`src/rtl/multi_cycle_control.sv`:
```
// Multi-cycle MIPS-style control unit: Moore FSM sequencing fetch, decode,
// memory, R-type, branch, addi and jump steps and driving datapath strobes.
// Optional build macro MULT_STALL_EN: holds RTEXEC for MULT_CYCLES cycles on mult.
module multi_cycle_control #(
  parameter int unsigned MULT_CYCLES = 4
) (
  input  logic       clk,
  input  logic       reset,
  input  logic [5:0] Opcode,
  input  logic [5:0] Funct,
  input  logic       MemReady,
  output logic       PCWrite,
  output logic       PCWriteCond,
  output logic       IorD,
  output logic       MemRead,
  output logic       MemWrite,
  output logic       IRWrite,
  output logic       MemToReg,
  output logic       RegDst,
  output logic       RegWrite,
  output logic       ALUSrcA,
  output logic [1:0] ALUSrcB,
  output logic [3:0] ALUOp,
  output logic [1:0] PCSource,
  output logic [3:0] State
);

  typedef enum logic [3:0] {
    StFetch  = 4'd0,
    StDecode = 4'd1,
    StMemAdr = 4'd2,
    StMemRd  = 4'd3,
    StMemWb  = 4'd4,
    StMemWr  = 4'd5,
    StRtExec = 4'd6,
    StRtWb   = 4'd7,
    StBeq    = 4'd8,
    StAddiEx = 4'd9,
    StAddiWb = 4'd10,
    StJump   = 4'd11
  } state_e;

  localparam logic [5:0] OpLw     = 6'b100011;
  localparam logic [5:0] OpSw     = 6'b101011;
  localparam logic [5:0] OpRtype  = 6'b000000;
  localparam logic [5:0] OpBeq    = 6'b000100;
  localparam logic [5:0] OpAddi   = 6'b001000;
  localparam logic [5:0] OpJ      = 6'b000010;
  localparam logic [5:0] FnMult   = 6'b011000;

  // Reject out-of-range stall lengths at elaboration time.
  if (MULT_CYCLES < 1 || MULT_CYCLES > 8) begin : g_bad_mult_cycles
    $error("MULT_CYCLES must be in 1..8");
  end

  state_e state;

`ifdef MULT_STALL_EN
  localparam logic [2:0] MultLoad = 3'(MULT_CYCLES - 1);
  logic [2:0] mult_cnt;
`endif

  // State register and next-state sequencing; reset abandons any instruction.
  always_ff @(posedge clk or posedge reset) begin
    if (reset) begin
      state <= StFetch;
`ifdef MULT_STALL_EN
      mult_cnt <= '0;
`endif
    end else begin
      unique case (state)
        StFetch:  if (MemReady) state <= StDecode;
        StDecode: begin
          case (Opcode)
            OpLw, OpSw: state <= StMemAdr;
            OpRtype: begin
              state <= StRtExec;
`ifdef MULT_STALL_EN
              // Counter holds the remaining extra RTEXEC cycles for mult.
              mult_cnt <= (Funct == FnMult) ? MultLoad : 3'd0;
`endif
            end
            OpBeq:  state <= StBeq;
            OpAddi: state <= StAddiEx;
            OpJ:    state <= StJump;
            default: state <= StFetch;
          endcase
        end
        StMemAdr: state <= (Opcode == OpSw) ? StMemWr : StMemRd;
        StMemRd:  if (MemReady) state <= StMemWb;
        StMemWb:  state <= StFetch;
        StMemWr:  if (MemReady) state <= StFetch;
        StRtExec: begin
`ifdef MULT_STALL_EN
          if (mult_cnt != 3'd0) mult_cnt <= mult_cnt - 3'd1;
          else                  state    <= StRtWb;
`else
          state <= StRtWb;
`endif
        end
        StRtWb:   state <= StFetch;
        StBeq:    state <= StFetch;
        StAddiEx: state <= StAddiWb;
        StAddiWb: state <= StFetch;
        StJump:   state <= StFetch;
        default:  state <= StFetch;
      endcase
    end
  end

  // Moore output decode; FETCH strobes follow MemReady, reset forces all zero.
  always_comb begin
    PCWrite     = 1'b0;
    PCWriteCond = 1'b0;
    IorD        = 1'b0;
    MemRead     = 1'b0;
    MemWrite    = 1'b0;
    IRWrite     = 1'b0;
    MemToReg    = 1'b0;
    RegDst      = 1'b0;
    RegWrite    = 1'b0;
    ALUSrcA     = 1'b0;
    ALUSrcB     = 2'b00;
    ALUOp       = 4'b0000;
    PCSource    = 2'b00;
    case (state)
      StFetch: begin
        MemRead = 1'b1;
        ALUSrcB = 2'b01;
        ALUOp   = 4'b0010;
        IRWrite = MemReady;
        PCWrite = MemReady;
      end
      StDecode: begin
        ALUSrcB = 2'b11;
        ALUOp   = 4'b0010;
      end
      StMemAdr, StAddiEx: begin
        ALUSrcA = 1'b1;
        ALUSrcB = 2'b10;
        ALUOp   = 4'b0010;
      end
      StMemRd: begin
        IorD    = 1'b1;
        MemRead = 1'b1;
      end
      StMemWb: begin
        MemToReg = 1'b1;
        RegWrite = 1'b1;
      end
      StMemWr: begin
        IorD     = 1'b1;
        MemWrite = 1'b1;
      end
      StRtExec: begin
        ALUSrcA = 1'b1;
        case (Funct)
          6'b100000: ALUOp = 4'b0010;
          6'b100010: ALUOp = 4'b0110;
          6'b100100: ALUOp = 4'b0000;
          6'b100101: ALUOp = 4'b0001;
          6'b101010: ALUOp = 4'b0111;
          6'b011000: ALUOp = 4'b1000;
          6'b100110: ALUOp = 4'b1101;
          6'b100111: ALUOp = 4'b1100;
          default:   ALUOp = 4'b0000;
        endcase
      end
      StRtWb: begin
        RegDst   = 1'b1;
        RegWrite = 1'b1;
      end
      StBeq: begin
        ALUSrcA     = 1'b1;
        ALUOp       = 4'b0110;
        PCWriteCond = 1'b1;
        PCSource    = 2'b01;
      end
      StAddiWb: RegWrite = 1'b1;
      StJump: begin
        PCWrite  = 1'b1;
        PCSource = 2'b10;
      end
      default: ;
    endcase
    if (reset) begin
      PCWrite     = 1'b0;
      PCWriteCond = 1'b0;
      IorD        = 1'b0;
      MemRead     = 1'b0;
      MemWrite    = 1'b0;
      IRWrite     = 1'b0;
      MemToReg    = 1'b0;
      RegDst      = 1'b0;
      RegWrite    = 1'b0;
      ALUSrcA     = 1'b0;
      ALUSrcB     = 2'b00;
      ALUOp       = 4'b0000;
      PCSource    = 2'b00;
    end
  end

  assign State = state;

endmodule

```
`config.mk`:
```
export PLATFORM = asap7
export DESIGN_NAME = multi_cycle_control
export DESIGN_NICKNAME = d
export VERILOG_FILES = /design/src/rtl/multi_cycle_control.sv
export SDC_FILE = /design/constraint.sdc
export NUM_CORES = 1
export LEC_CHECK = 0
export BUFFER_PORTS_ARGS = -buffer_cell BUFx2_ASAP7_75t_R
export CORE_AREA = 1.5 1.5 6.3 6.5
export CORNER = TC
export DETAILED_ROUTE_END_ITERATION = 8
export DIE_AREA = 0 0 7.8 8
export PLACE_DENSITY_LB_ADDON = 0.08
export RECOVER_POWER = 50
export SETUP_SLACK_MARGIN = 40.0
export SYNTH_ARGS = -nofsm -noshare
export SYNTH_HDL_FRONTEND = slang
export SYNTH_SLANG_ARGS = --single-unit
```
`constraint.sdc`:
```
# times in ps, capacitances in fF
create_clock -name clk -period 270 [get_ports clk]
set_input_delay 13.5 -clock clk [delete_from_list [all_inputs] [get_ports clk]]
set_output_delay 13.5 -clock clk [all_outputs]
set_load 5 [all_outputs]
```
After elaboration in Yosys (flattened, before gate mapping)
Index checks and enable logic that the tools add are counted.
Widths: inputs -> output; s select.
Storage, ports and cells
  word-level logic and storage cells: 70
  flip-flop bits (word level): 4
  input port bits: 15
  output and inout port bits: 22
Operators by class
  muxes and demuxes: 33
  eq/ne operators: 26
  reductions and logical operators: 10
Operators with widths (count)
  $pmux 4 s7: 2
  $eq 6x6->1 const B: 8
  $pmux 4 s5: 1
  $mux 1: 19
  $eq 4x3->1 const B: 4
  $eq 4x4->1 const B: 4
  $mux 4: 4
  $pmux 4 s3: 1
  $eq 4x2->1 const B: 2
  $reduce_or 2->1: 4
  $reduce_or 4->1: 2
  $eq 6x2->1 const B: 1
  $eq 6x3->1 const B: 1
  $eq 6x4->1 const B: 1
  $eq 6x5->1 const B: 1
  $logic_not 6->1: 1
  $ne 2x2->1 const B: 3
  $pmux 2 s3: 1
  $eq 4x1->1 const B: 1
  $logic_not 4->1: 1
  $mux 2: 2
  $pmux 2 s2: 1
  $mux 3: 1
  $reduce_and 3->1: 1
  other kinds (2): 2

Depth between registers and ports, before layout
Gate-level depths: netlist of the first run.
  word-level depth: 4
  mapped depth: 5

Least setup slack after synthesis of the first run
OpenSTA, ideal clock, no wires.
  path kind: reg2out
  start: reg state[2] (netlist: State[2])
  end: out PCWrite
  arrival: 208.8 ps
  stages on the path, launching flop included: 5
  setup slack: 47.7 ps
  path buffers: 0
  cell sequence: DFFASRHQNx1 -> AND2x2 -> AND2x2 -> AND3x1 -> OR2x2
Between the ends
  word-level cells in the longest chain between the ends: 3
  elaborated cells on any way between the ends: 4
  those cells by class: eq/ne (1); mux (2); reduce/logical (1)
Ends and longest elaborated chain
  start: declaration: line 56  | state_e state;
  start signal: assignment: line 66  | state <= StFetch;
  start signal: assignment: line 72  | StFetch: if (MemReady) state <= StDecode;
  start signal: assignment: line 75  | OpLw, OpSw: state <= StMemAdr;
  $eq 4x4->1 / $logic_not 4->1 (equally long branches): line 126  | case (state)
  $pmux 1 s2 (*): line 126
  $mux 1 (*): line 186  | if (reset) begin
  end: declaration: line 12  | output logic PCWrite,
Every way passes the cells marked *; elsewhere a longest branch is shown, timed or not.

Final worst setup path of the first run
  start: reg state[0] (netlist: State[0])
  end: out ALUSrcB[1]
Between the ends
  word-level cells in the longest chain between the ends: 4
  elaborated cells on any way between the ends: 7
  those cells by class: eq/ne (3); mux (2); reduce/logical (2)
Ends and longest elaborated chain
  $eq 4x2->1 / $eq 4x4->1 (equally long branches): line 126
  $reduce_or 2->1
  $pmux 2 s3 (*): line 126
  $mux 2 (*): line 186
  end: declaration: line 22  | output logic [1:0] ALUSrcB,
Marked as above.

==> impl_metrics.tcl, run 1 <==
set metrics [dict create \
    seq_area_frac_synth 0.151 \
    r2r_setup_slack_ps 34 \
    largest_reg_flops 4 \
    drt_wl_total_um 298 \
    synth_area_leaders "DFFASRHQNx1 (15%), AND2x2 (10%), AND3x1 (9.6%)" \
    start_kind "register" \
    firstDrtPassIters 3 \
    port-buffer-count 36 \
    clkSinkCount 4 \
    diodes 0 \
    timing.final.crit_share 0.924 \
    cts_max_level 1 \
    ys_seq_elements 4 \
    netlist_top_cells_count "AND2x2 (12), AND3x1 (11), INVx1 (9)" \
    crit_required_ps 257 \
    clockBufferDepth 2 \
    finClkSkew_ps 1.09 \
    rows 18 \
    placed_cell_area_um2 13.5 \
    ant_nets 0 \
    cts_inserted_buffers 3 \
    clk_latency_ps 34 \
    yosysMostFrequentCell "AND2x2" \
    detail_route.iter0.violations 30 \
    cts-root-buf "BUFx2" \
    p_leak_nw 16.4 \
    synthFlopType "DFFASRHQNx1" \
    tightestPinTransition_ps 96.5 \
    final_util 0.677 \
    wl_per_cell_um 1.62 \
    hold_path.class "input pin to asynchronous set/reset pin" \
    nNetsFinal 165 \
    cts_hold_repair.buffers 0 \
    setup-tns-final_ps 0 \
    p_per_area_nw_per_um2 17400 \
    ys_types 26 \
    vdd_drop_max_uv 7990 \
    cp.arrival_ps 236 \
    grt_pass1_vias 1082 \
    initial_core_util 0.436 \
    layout-drive-gt1-share 0.595 \
    fp.dieH_um 8 \
    vias 1092 \
    cts.reportedPaths.clkPinSlew_ps 10 \
    cts_tree "done" \
    boundaryPins 37 \
    ys_warn_count 1 \
    netlist_area_um2 10.1 \
    rsz0062_at_grt "true" \
    dpl.hpwl_um 220 \
    critPathBufInv 3 \
    placed_cells 168 \
    report.final.slew_viol_count 0 \
    cp_slowest_cell "DFFASRHQNx1" \
    drc 0 \
    crit_fanout 6 \
    synthArstFlopShare 1.00 \
    grt_pass1_wl_um 483 \
    cpLargestDelayFamily "buffers and inverters" \
    cap_violations 0 \
    vias_per_cell 5.93 \
    fin_crit_ps 250 \
    final_cell_area_um2 15.6 \
    cp_cell_sequence "BUFx2 > INVx1 > AND2x2 > OA211x2 > BUFx3" \
    yosys.area.top_type "DFFASRHQNx1" \
    setup_violations 0 \
    design.core.area_um2 23.1 \
    grt_max_degree 15 \
    overflow 0 \
    slew_headroom 0.698 \
    stdcell_count 184 \
    slowest_delay_ps 64 \
    area_growth_syn_to_layout_pct 55.3 \
    avgSynthCellArea_um2 0.105 \
    end_kind "primary output" \
    hold_viol 0 \
    fmax_ghz 4.01 \
    grt.total_usage 0.0581 \
    crit_type "register to primary output" \
    die-area_um2 62.4 \
    outcome "finished, final reports clean" \
    syn_inst 96 \
    p_total_mw 0.272 \
    die_w_um 7.80 \
    synth.top_cell.area_share 0.151 \
    gp_congestion 0.477 \
]
-- what timing repair did --
| item | 4_1_cts | 5_1_grt |
|---|---|---|
| endpoints found under the setup margin | 19 | 20 |
| setup buffers | 11 | 1 |
| gates cloned | 1 | 0 |
| pin swaps | 7 | 2 |
| gates resized for setup | 25 | 8 |
-- power breakdown --
| part | internal, mW | switching, mW | leakage [nW] |
|---|---|---|---|
| sequential | 0.0225 | 0.00525 | 0.619 |
| combinational | 0.111 | 0.115 | 15.6 |
| clock | 0.0112 | 0.00694 | 0.205 |
| total | 0.145 | 0.127 | 16.4 |
-- kinds of logic after synthesis --
group / count (synthesis) / synth area share
AOI/OAI and AO/OA: 22 / 0.242
other: 1 / 0.00434
DFF: 4 / 0.151
and+or+nand+nor: 47 / 0.431
xor gates and xnor gates: 3 / 0.0478
buffers and inverters: 19 / 0.124
-- placed cells by master (no fill, tap or decap) --
cell type and instances:
NOR2x1 5, AO221x2 1, AND5x2 1, AO32x1 3
OA22x2 1, DFFASRHQNx1 4, NAND2x2 1, AND3x1 11
AO33x2 1, OA211x2 4, AO21x1 6, BUFx2 28
INVx1 13, BUFx4f 1, BUFx6f 6, TIEHIx1 4
AND4x2 2, XOR2x2 3, AND5x1 2, AO22x1 1
OA21x2 3, AND4x1 6, OR3x1 2, NAND2x1 3
BUFx3 20, AO21x2 2, AND2x2 11, AND2x4 1
OR2x2 2
-- per-layer routing --
metal | share of wire | wire length, um | GRT usage | up-vias
M6 | 0 | 0 | 0 | 0
M2 | 0.31 | 93 | 0.109 | 551
M7 | 0 | 0 | 0 | -
M1 | - | - | - | 445
M3 | 0.52 | 155 | 0.126 | 74
M5 | 0.057 | 17 | 0.0271 | 0
M4 | 0.11 | 32 | 0.0175 | 22
-- area by class of cell --
type / instances / area [um2]
Multi-Input combinational cell: 72 / 7.55
Fill cell: 163 / 7.45
Timing Repair Buffer: 52 / 4.56
Sequential cell: 4 / 1.52
Tap cell: 36 / 1.05
Inverter: 13 / 0.569
Clock buffer: 3 / 0.219
Tie cell: 4 / 0.175
-- final timing paths --
check | start | endpoint | cells past startpoint
worst max-delay path | State[0]$_DFFE_PP0P_ | ALUSrcB[1] | 5
worst min-delay path | reset | State[1]$_DFFE_PP0P_ | 2
worst max register to register | State[2]$_DFFE_PP0P_ | State[1]$_DFFE_PP0P_ | 5
worst min register to register | State[1]$_DFFE_PP0P_ | State[1]$_DFFE_PP0P_ | 2
max in group asynchronous | reset | State[3]$_DFFE_PP0P_ | 2
min in group clk | MemReady | State[0]$_DFFE_PP0P_ | 4
-- worst register-to-register path: cells and delay by family (launching register included) --
| kind | cells | stage delay, ps |
|---|---|---|
| AOI/OAI and AO/OA | 3 | 83 |
| DFF | 1 | 67 |
| xor gates and xnor gates | 1 | 36 |
| buffers and inverters | 1 | 32 |
-- per-stage QoR --
step,hold WS (ps),worst slack [ps]
floorplan,18.0,47.7
global placement,37.1,29.9
detailed placement,36.9,26.8
CTS,1.97,23.1
global route,1.87,12.9
finish,1.51,20.4
(Power assumes the default switching activity.)
==> run 2: changes to the inputs <==
--- a/config.mk
+++ b/config.mk
@@ -6,10 +6,12 @@
 export NUM_CORES = 1
 export LEC_CHECK = 0
 export BUFFER_PORTS_ARGS = -buffer_cell BUFx2_ASAP7_75t_R
-export CORE_AREA = 1.5 1.5 6.3 6.5
+export CAP_MARGIN = 0
+export CORE_AREA = 1.5 1.5 6.2 6.4
 export CORNER = TC
+export CTS_BUF_LIST = BUFx4_ASAP7_75t_R BUFx8_ASAP7_75t_R
 export DETAILED_ROUTE_END_ITERATION = 8
-export DIE_AREA = 0 0 7.8 8
+export DIE_AREA = 0 0 7.7 7.9
 export PLACE_DENSITY_LB_ADDON = 0.08
 export RECOVER_POWER = 50
 export SETUP_SLACK_MARGIN = 40.0
==> run 2 against run 1 <==
  * Clock skew down 0.29 ps
  * Clock power up 46%
  * First-iteration DRC count down 6.7%
  * Register-to-register slack worse by 12 ps
  * Utilization up 5.8 points
  * Sequential power up 3%
  * Global-route usage about the same
  * Setup slack worse by 9.5 ps
  * Routed wire length down 3.7%
  * Design area up 0.19%
  * Non-clock buffer count down 1
  * Largest power group unchanged
==> impl_metrics.tcl, run 2 (synthesis results as in run 1) <==
set metrics [dict create \
    outcome "finished, final reports clean" \
    clockBufferDepth 2 \
    hold_viol 0 \
    vias_per_cell 6.20 \
    port-buffer-count 36 \
    rsz0062_at_grt "true" \
    grt_util_m4 0.0218 \
    design.core.area_um2 21.3 \
    mostFrequentLayoutCells "BUFx2 (28), BUFx3 (15), AND3x1 (11)" \
    wl_m2_um 90 \
    cap_violations 0 \
    grt_pass1_wl_um 460 \
    start_kind "register" \
    clkSinkCount 4 \
    finClkSkew_ps 0.796 \
    cp.arrival_ps 246 \
    die_w_um 7.70 \
    largest_reg_flops 4 \
    multi_input_area_um2 7.61 \
    die-area_um2 60.8 \
    ant_nets 0 \
    layout-drive-gt1-share 0.612 \
    timing.final.crit_share 0.960 \
    m3_length_um 146 \
    vias 1123 \
    slew_headroom 0.703 \
    crit_fanout 5 \
    regArea_um2 1.52 \
    nFillCells 128 \
    p_per_area_nw_per_um2 17700 \
    report.final.slew_viol_count 0 \
    grtUsagem2 0.102 \
    rows 17 \
    area_growth_syn_to_layout_pct 55.6 \
    wl_per_cell_um 1.59 \
    tightestPinTransition_ps 94.9 \
    boundaryPins 37 \
    cts.reportedPaths.clkPinSlew_ps 10 \
    m4_length_um 32 \
    grt_pass1_vias 1059 \
    crit_required_ps 257 \
    drt_wl_total_um 287 \
    cts-root-buf "BUFx4" \
    cts_tree "done" \
    detail_route.iter0.violations 28 \
    final_util 0.735 \
    top_usage_layer "M3" \
    vdd_drop_max_uv 6860 \
    p_leak_nw 16.5 \
    grt.total_usage 0.0583 \
    nNetsFinal 164 \
    grt_max_degree 15 \
    layout_commonest_cell "BUFx2" \
    firstDrtPassIters 4 \
    clk_latency_ps 44 \
    end_kind "primary output" \
    gp_congestion 0.494 \
    initial_core_util 0.473 \
    drc 0 \
    setup-tns-final_ps 0 \
    diodes 0 \
    cts_max_level 1 \
    cts_inserted_buffers 3 \
    grt_use_m3 0.131 \
    fp.dieH_um 7.90 \
    crit_type "register to primary output" \
    overflow 0 \
    dpl.hpwl_um 221 \
    setup_violations 0 \
    fmax_ghz 3.86 \
    fin_crit_ps 259 \
    hold_path.class "input pin to asynchronous set/reset pin" \
]
[run 2: cell types whose count changed in the layout (fill, tap and decap cells not counted), sizes merged]
cell,previous run,this run
BUF,55,54
[run 2: critical path, stage by stage, from the launching register on]
cell	delay, ps
DFFASRHQNx1	66
BUFx2	37
AND2x4	26
AND3x1	28
OR2x2	21
BUFx3	22
[run 2: power breakdown]
group          switching [mW]  leakage (nW)  internal [mW]
Clock                 0.00670         0.358         0.0197
Sequential            0.00601         0.619         0.0225
Combinational           0.113          15.5          0.109
Total                   0.126          16.5          0.151
[run 2: path summary, 6_finish.rpt]
kind | from | endpoint | slack (ps) | depth (start not counted)
setup / recovery | State[1]$_DFFE_PP0P_ | PCWrite | 11 | 5
hold / removal | reset | State[2]$_DFFE_PP0P_ | 8 | 3
setup reg to reg | State[2]$_DFFE_PP0P_ | State[1]$_DFFE_PP0P_ | 22 | 6
hold reg to reg | State[1]$_DFFE_PP0P_ | State[1]$_DFFE_PP0P_ | 102 | 2
max in group asynchronous | reset | State[0]$_DFFE_PP0P_ | 241 | 3
min in group clk | Opcode[2] | State[1]$_DFFE_PP0P_ | 29 | 4
[run 2: area by class of cell]
class / instances / area share
multi-input cells: 72 / 0.486
repair buffers: 51 / 0.285
flip-flops and latches: 4 / 0.0967
well taps: 34 / 0.0633
inverters: 13 / 0.0391
clock buffers: 3 / 0.0195
tie cells: 4 / 0.0112
[run 2: per-stage QoR]
stage	instances	total power, mW	hold slack (ps)	cell area, um2	worst slack [ps]
2_1_floorplan	99	0.177	18.0	10.2	47.7
3_3_place_gp	166	0.209	36.8	13.5	30.3
3_5_place_dp	166	0.209	36.8	13.5	23.6
4_1_cts	178	0.267	7.06	15.3	15.3
5_1_grt	181	0.285	10.1	15.7	6.41
6_report	181	0.277	7.89	15.7	10.9
[run 2: layer usage]
layer  share of wire  vias to the layer above
M7                 0                        -
M6                 0                        0
M5             0.063                        0
M4              0.11                       21
M3              0.51                       79
M2              0.31                      580
M1                 -                      443
[run 2: repair_timing]
item | CTS | global route
resized for setup | 27 | 6
pin swaps | 6 | 5
setup endpoints to repair | 19 | 20
hold endpoints to repair | 4 | 0
cloned | 0 | 1
setup buffers | 8 | 2
hold buffers | 1 | 0
==> run 3: changes to the inputs <==
==> constraint.sdc (replaced) <==
# times in ps, capacitances in fF
create_clock -name clk -period 270 [get_ports clk]
set_input_delay 27 -clock clk [delete_from_list [all_inputs] [get_ports clk]]
set_output_delay 27 -clock clk [all_outputs]
set_load 5 [all_outputs]
==> run 3 against run 2 <==
  * The run now ends with negative setup slack unresolved
  * Non-clock buffer count rose by 9
  * Maximum frequency fell by 5.3%
  * First-iteration DRC count fell by 39%
  * Highest routed layer unchanged
  * Worst hold slack improved by 26 ps
  * Clock power barely moved
  * Clock skew fell by 0.15 ps
  * Routed wire length rose by 20%
  * Register-to-register slack got worse by 15 ps
  * Global-route usage fell by 0.15 points
  * Design area rose by 12%
  * Final cell count rose by 5.0%
==> impl_metrics.tcl, run 3 (synthesis results as in run 1) <==
set metrics [dict create \
    outcome "finished, violations left" \
    violations "negative setup slack" \
    slew_headroom 0.791 \
    hold_path.class "input pin to asynchronous set/reset pin" \
    ant_nets 0 \
    setup_violations 2 \
    grt_pass1_wl_um 457 \
    grtUsagem2 0.108 \
    combPwrFrac 0.827 \
    die_w_um 7.70 \
    final_util 0.826 \
    clkSinkCount 4 \
    p_per_area_nw_per_um2 18100 \
    vias 1199 \
    clk_latency_ps 44 \
    layout_commonest_cell "BUFx3" \
    hold_viol 0 \
    rows 17 \
    die-area_um2 60.8 \
    drc 0 \
    grt_util_m4 0.0205 \
    detail_route.iter0.violations 17 \
    fin_ws_ps -3.71 \
    diodes 0 \
    cts_hold_repair.buffers 0 \
    finClkSkew_ps 0.645 \
    crit_type "register to primary output" \
    p_switching_mw 0.138 \
    grt_max_degree 10 \
    fp.dieH_um 7.90 \
    vias_per_cell 6.31 \
    cp.depth 5 \
    r2r_setup_slack_ps 7 \
    cp_slowest_cell "DFFASRHQNx1" \
    firstDrtPassIters 2 \
    r2r_end "State[1]$_DFFE_PP0P_" \
    top_usage_layer "M3" \
    mostFrequentLayoutCells "BUFx3 (22), BUFx2 (19), BUFx6f (19)" \
    cts.reportedPaths.clkPinSlew_ps 10 \
    design.core.area_um2 21.3 \
    cts_tree "done" \
    report.final.slew_viol_count 0 \
    area_growth_syn_to_layout_pct 74.7 \
    dpl.hpwl_um 227 \
    initial_core_util 0.473 \
    layout-drive-gt1-share 0.673 \
    crit_fanout 4 \
    overflow 0 \
    cts_max_level 1 \
    fin_crit_ps 274 \
    crit_required_ps 243 \
    setup-tns-final_ps -6.00 \
    clock_power_share 0.084 \
    nNetsFinal 173 \
    wl_per_cell_um 1.81 \
    power.share.sequential 0.089 \
    start_kind "register" \
    cts-root-buf "BUFx4" \
    cts_inserted_buffers 3 \
    boundaryPins 37 \
    drt_wl_total_um 344 \
    p_leak_nw 21.4 \
    pre_cts_slack_ps 28.0 \
    cp_cell_sequence "BUFx3 > AND3x4 > AO21x1 > AO21x2 > BUFx6f" \
    gp_congestion 0.527 \
    grt_use_m3 0.121 \
    port-buffer-count 36 \
    timing.final.crit_share 1.01 \
    cell_internal_pwr_mw 0.181 \
    grt.total_usage 0.0568 \
    end_kind "primary output" \
    placed_cell_area_um2 13.8 \
    cp.arrival_ps 247 \
    critPathBufInv 2 \
    p_sw_frac 0.433 \
    hold_slack_ps 33.6 \
    tightestPinTransition_ps 66.8 \
    clockBufferDepth 2 \
    cap_violations 0 \
    vdd_drop_max_uv 6630 \
    final_cell_area_um2 17.6 \
    rr_startpoint "State[2]$_DFFE_PP0P_" \
    grt_pass1_vias 1050 \
    slowest_delay_ps 76 \
    cpLargestDelayFamily "flip-flops" \
    worst-r2r-cell-count 7 \
    largest_reg_flops 4 \
    rsz0062_at_grt "true" \
    fmax_ghz 3.65 \
]
==> run 3: power by group through the flow <==
stage	combinational (mW)	sequential (mW)	clock [mW]
6_report	0.264	0.0285	0.0266
5_1_grt	0.271	0.0289	0.0281
4_1_cts	0.224	0.0289	0.0269
3_5_place_dp	0.177	0.0357	0
3_3_place_gp	0.176	0.0359	0
2_1_floorplan	0.148	0.0297	0
==> run 3: metrics by stage <==
step	power [mW]	cells
2_1_floorplan	0.178	99
3_5_place_dp	0.213	169
3_3_place_gp	0.212	169
5_1_grt	0.328	190
4_1_cts	0.280	182
6_report	0.319	190
==> run 3: tightest hold or removal path, cell delays in order <==
cell and delay [ps]:
BUFx2 17, INVx1 28, BUFx3 33
==> run 3: area by class of cell <==
type,instances,area [um2]
sequential,4,1.52
tie,4,0.175
multi-input combinational,72,7.90
clock buffer,3,0.306
fill,96,3.72
tap,34,0.991
timing repair buffer,60,6.08
inverter,13,0.627
==> run 3: worst max-delay path by stage <==
stage,startpoint,to,slack [ps]
floorplan,State[1]$_DFFE_PP0P_,ALUOp[0],40
global placement,State[2]$_DFFE_PP0P_,ALUOp[0],28
detailed placement,State[2]$_DFFE_PP0P_,ALUOp[0],28
CTS,State[2]$_DFFE_PP0P_,ALUOp[2],-2
global route,State[1]$_DFFE_PP0P_,RegWrite,-9
finish,State[2]$_DFFE_PP0P_,RegWrite,-4
==> run 3: what timing repair did <==
| item | 4_1_cts | 5_1_grt |
|---|---|---|
| endpoints found under the setup margin | 20 | 22 |
| pin swaps | 9 | 13 |
| hold endpoints to repair | 0 | 0 |
| resized for setup | 32 | 26 |
| setup buffers | 10 | 8 |
| gates cloned | 0 | 0 |
==> run 3: metal layers <==
layer | routed length (um) | vias up
M6 | 0 | 0
M1 | - | 461
M4 | 38 | 23
M7 | 0 | -
M2 | 109 | 609
M5 | 13 | 0
M3 | 182 | 106
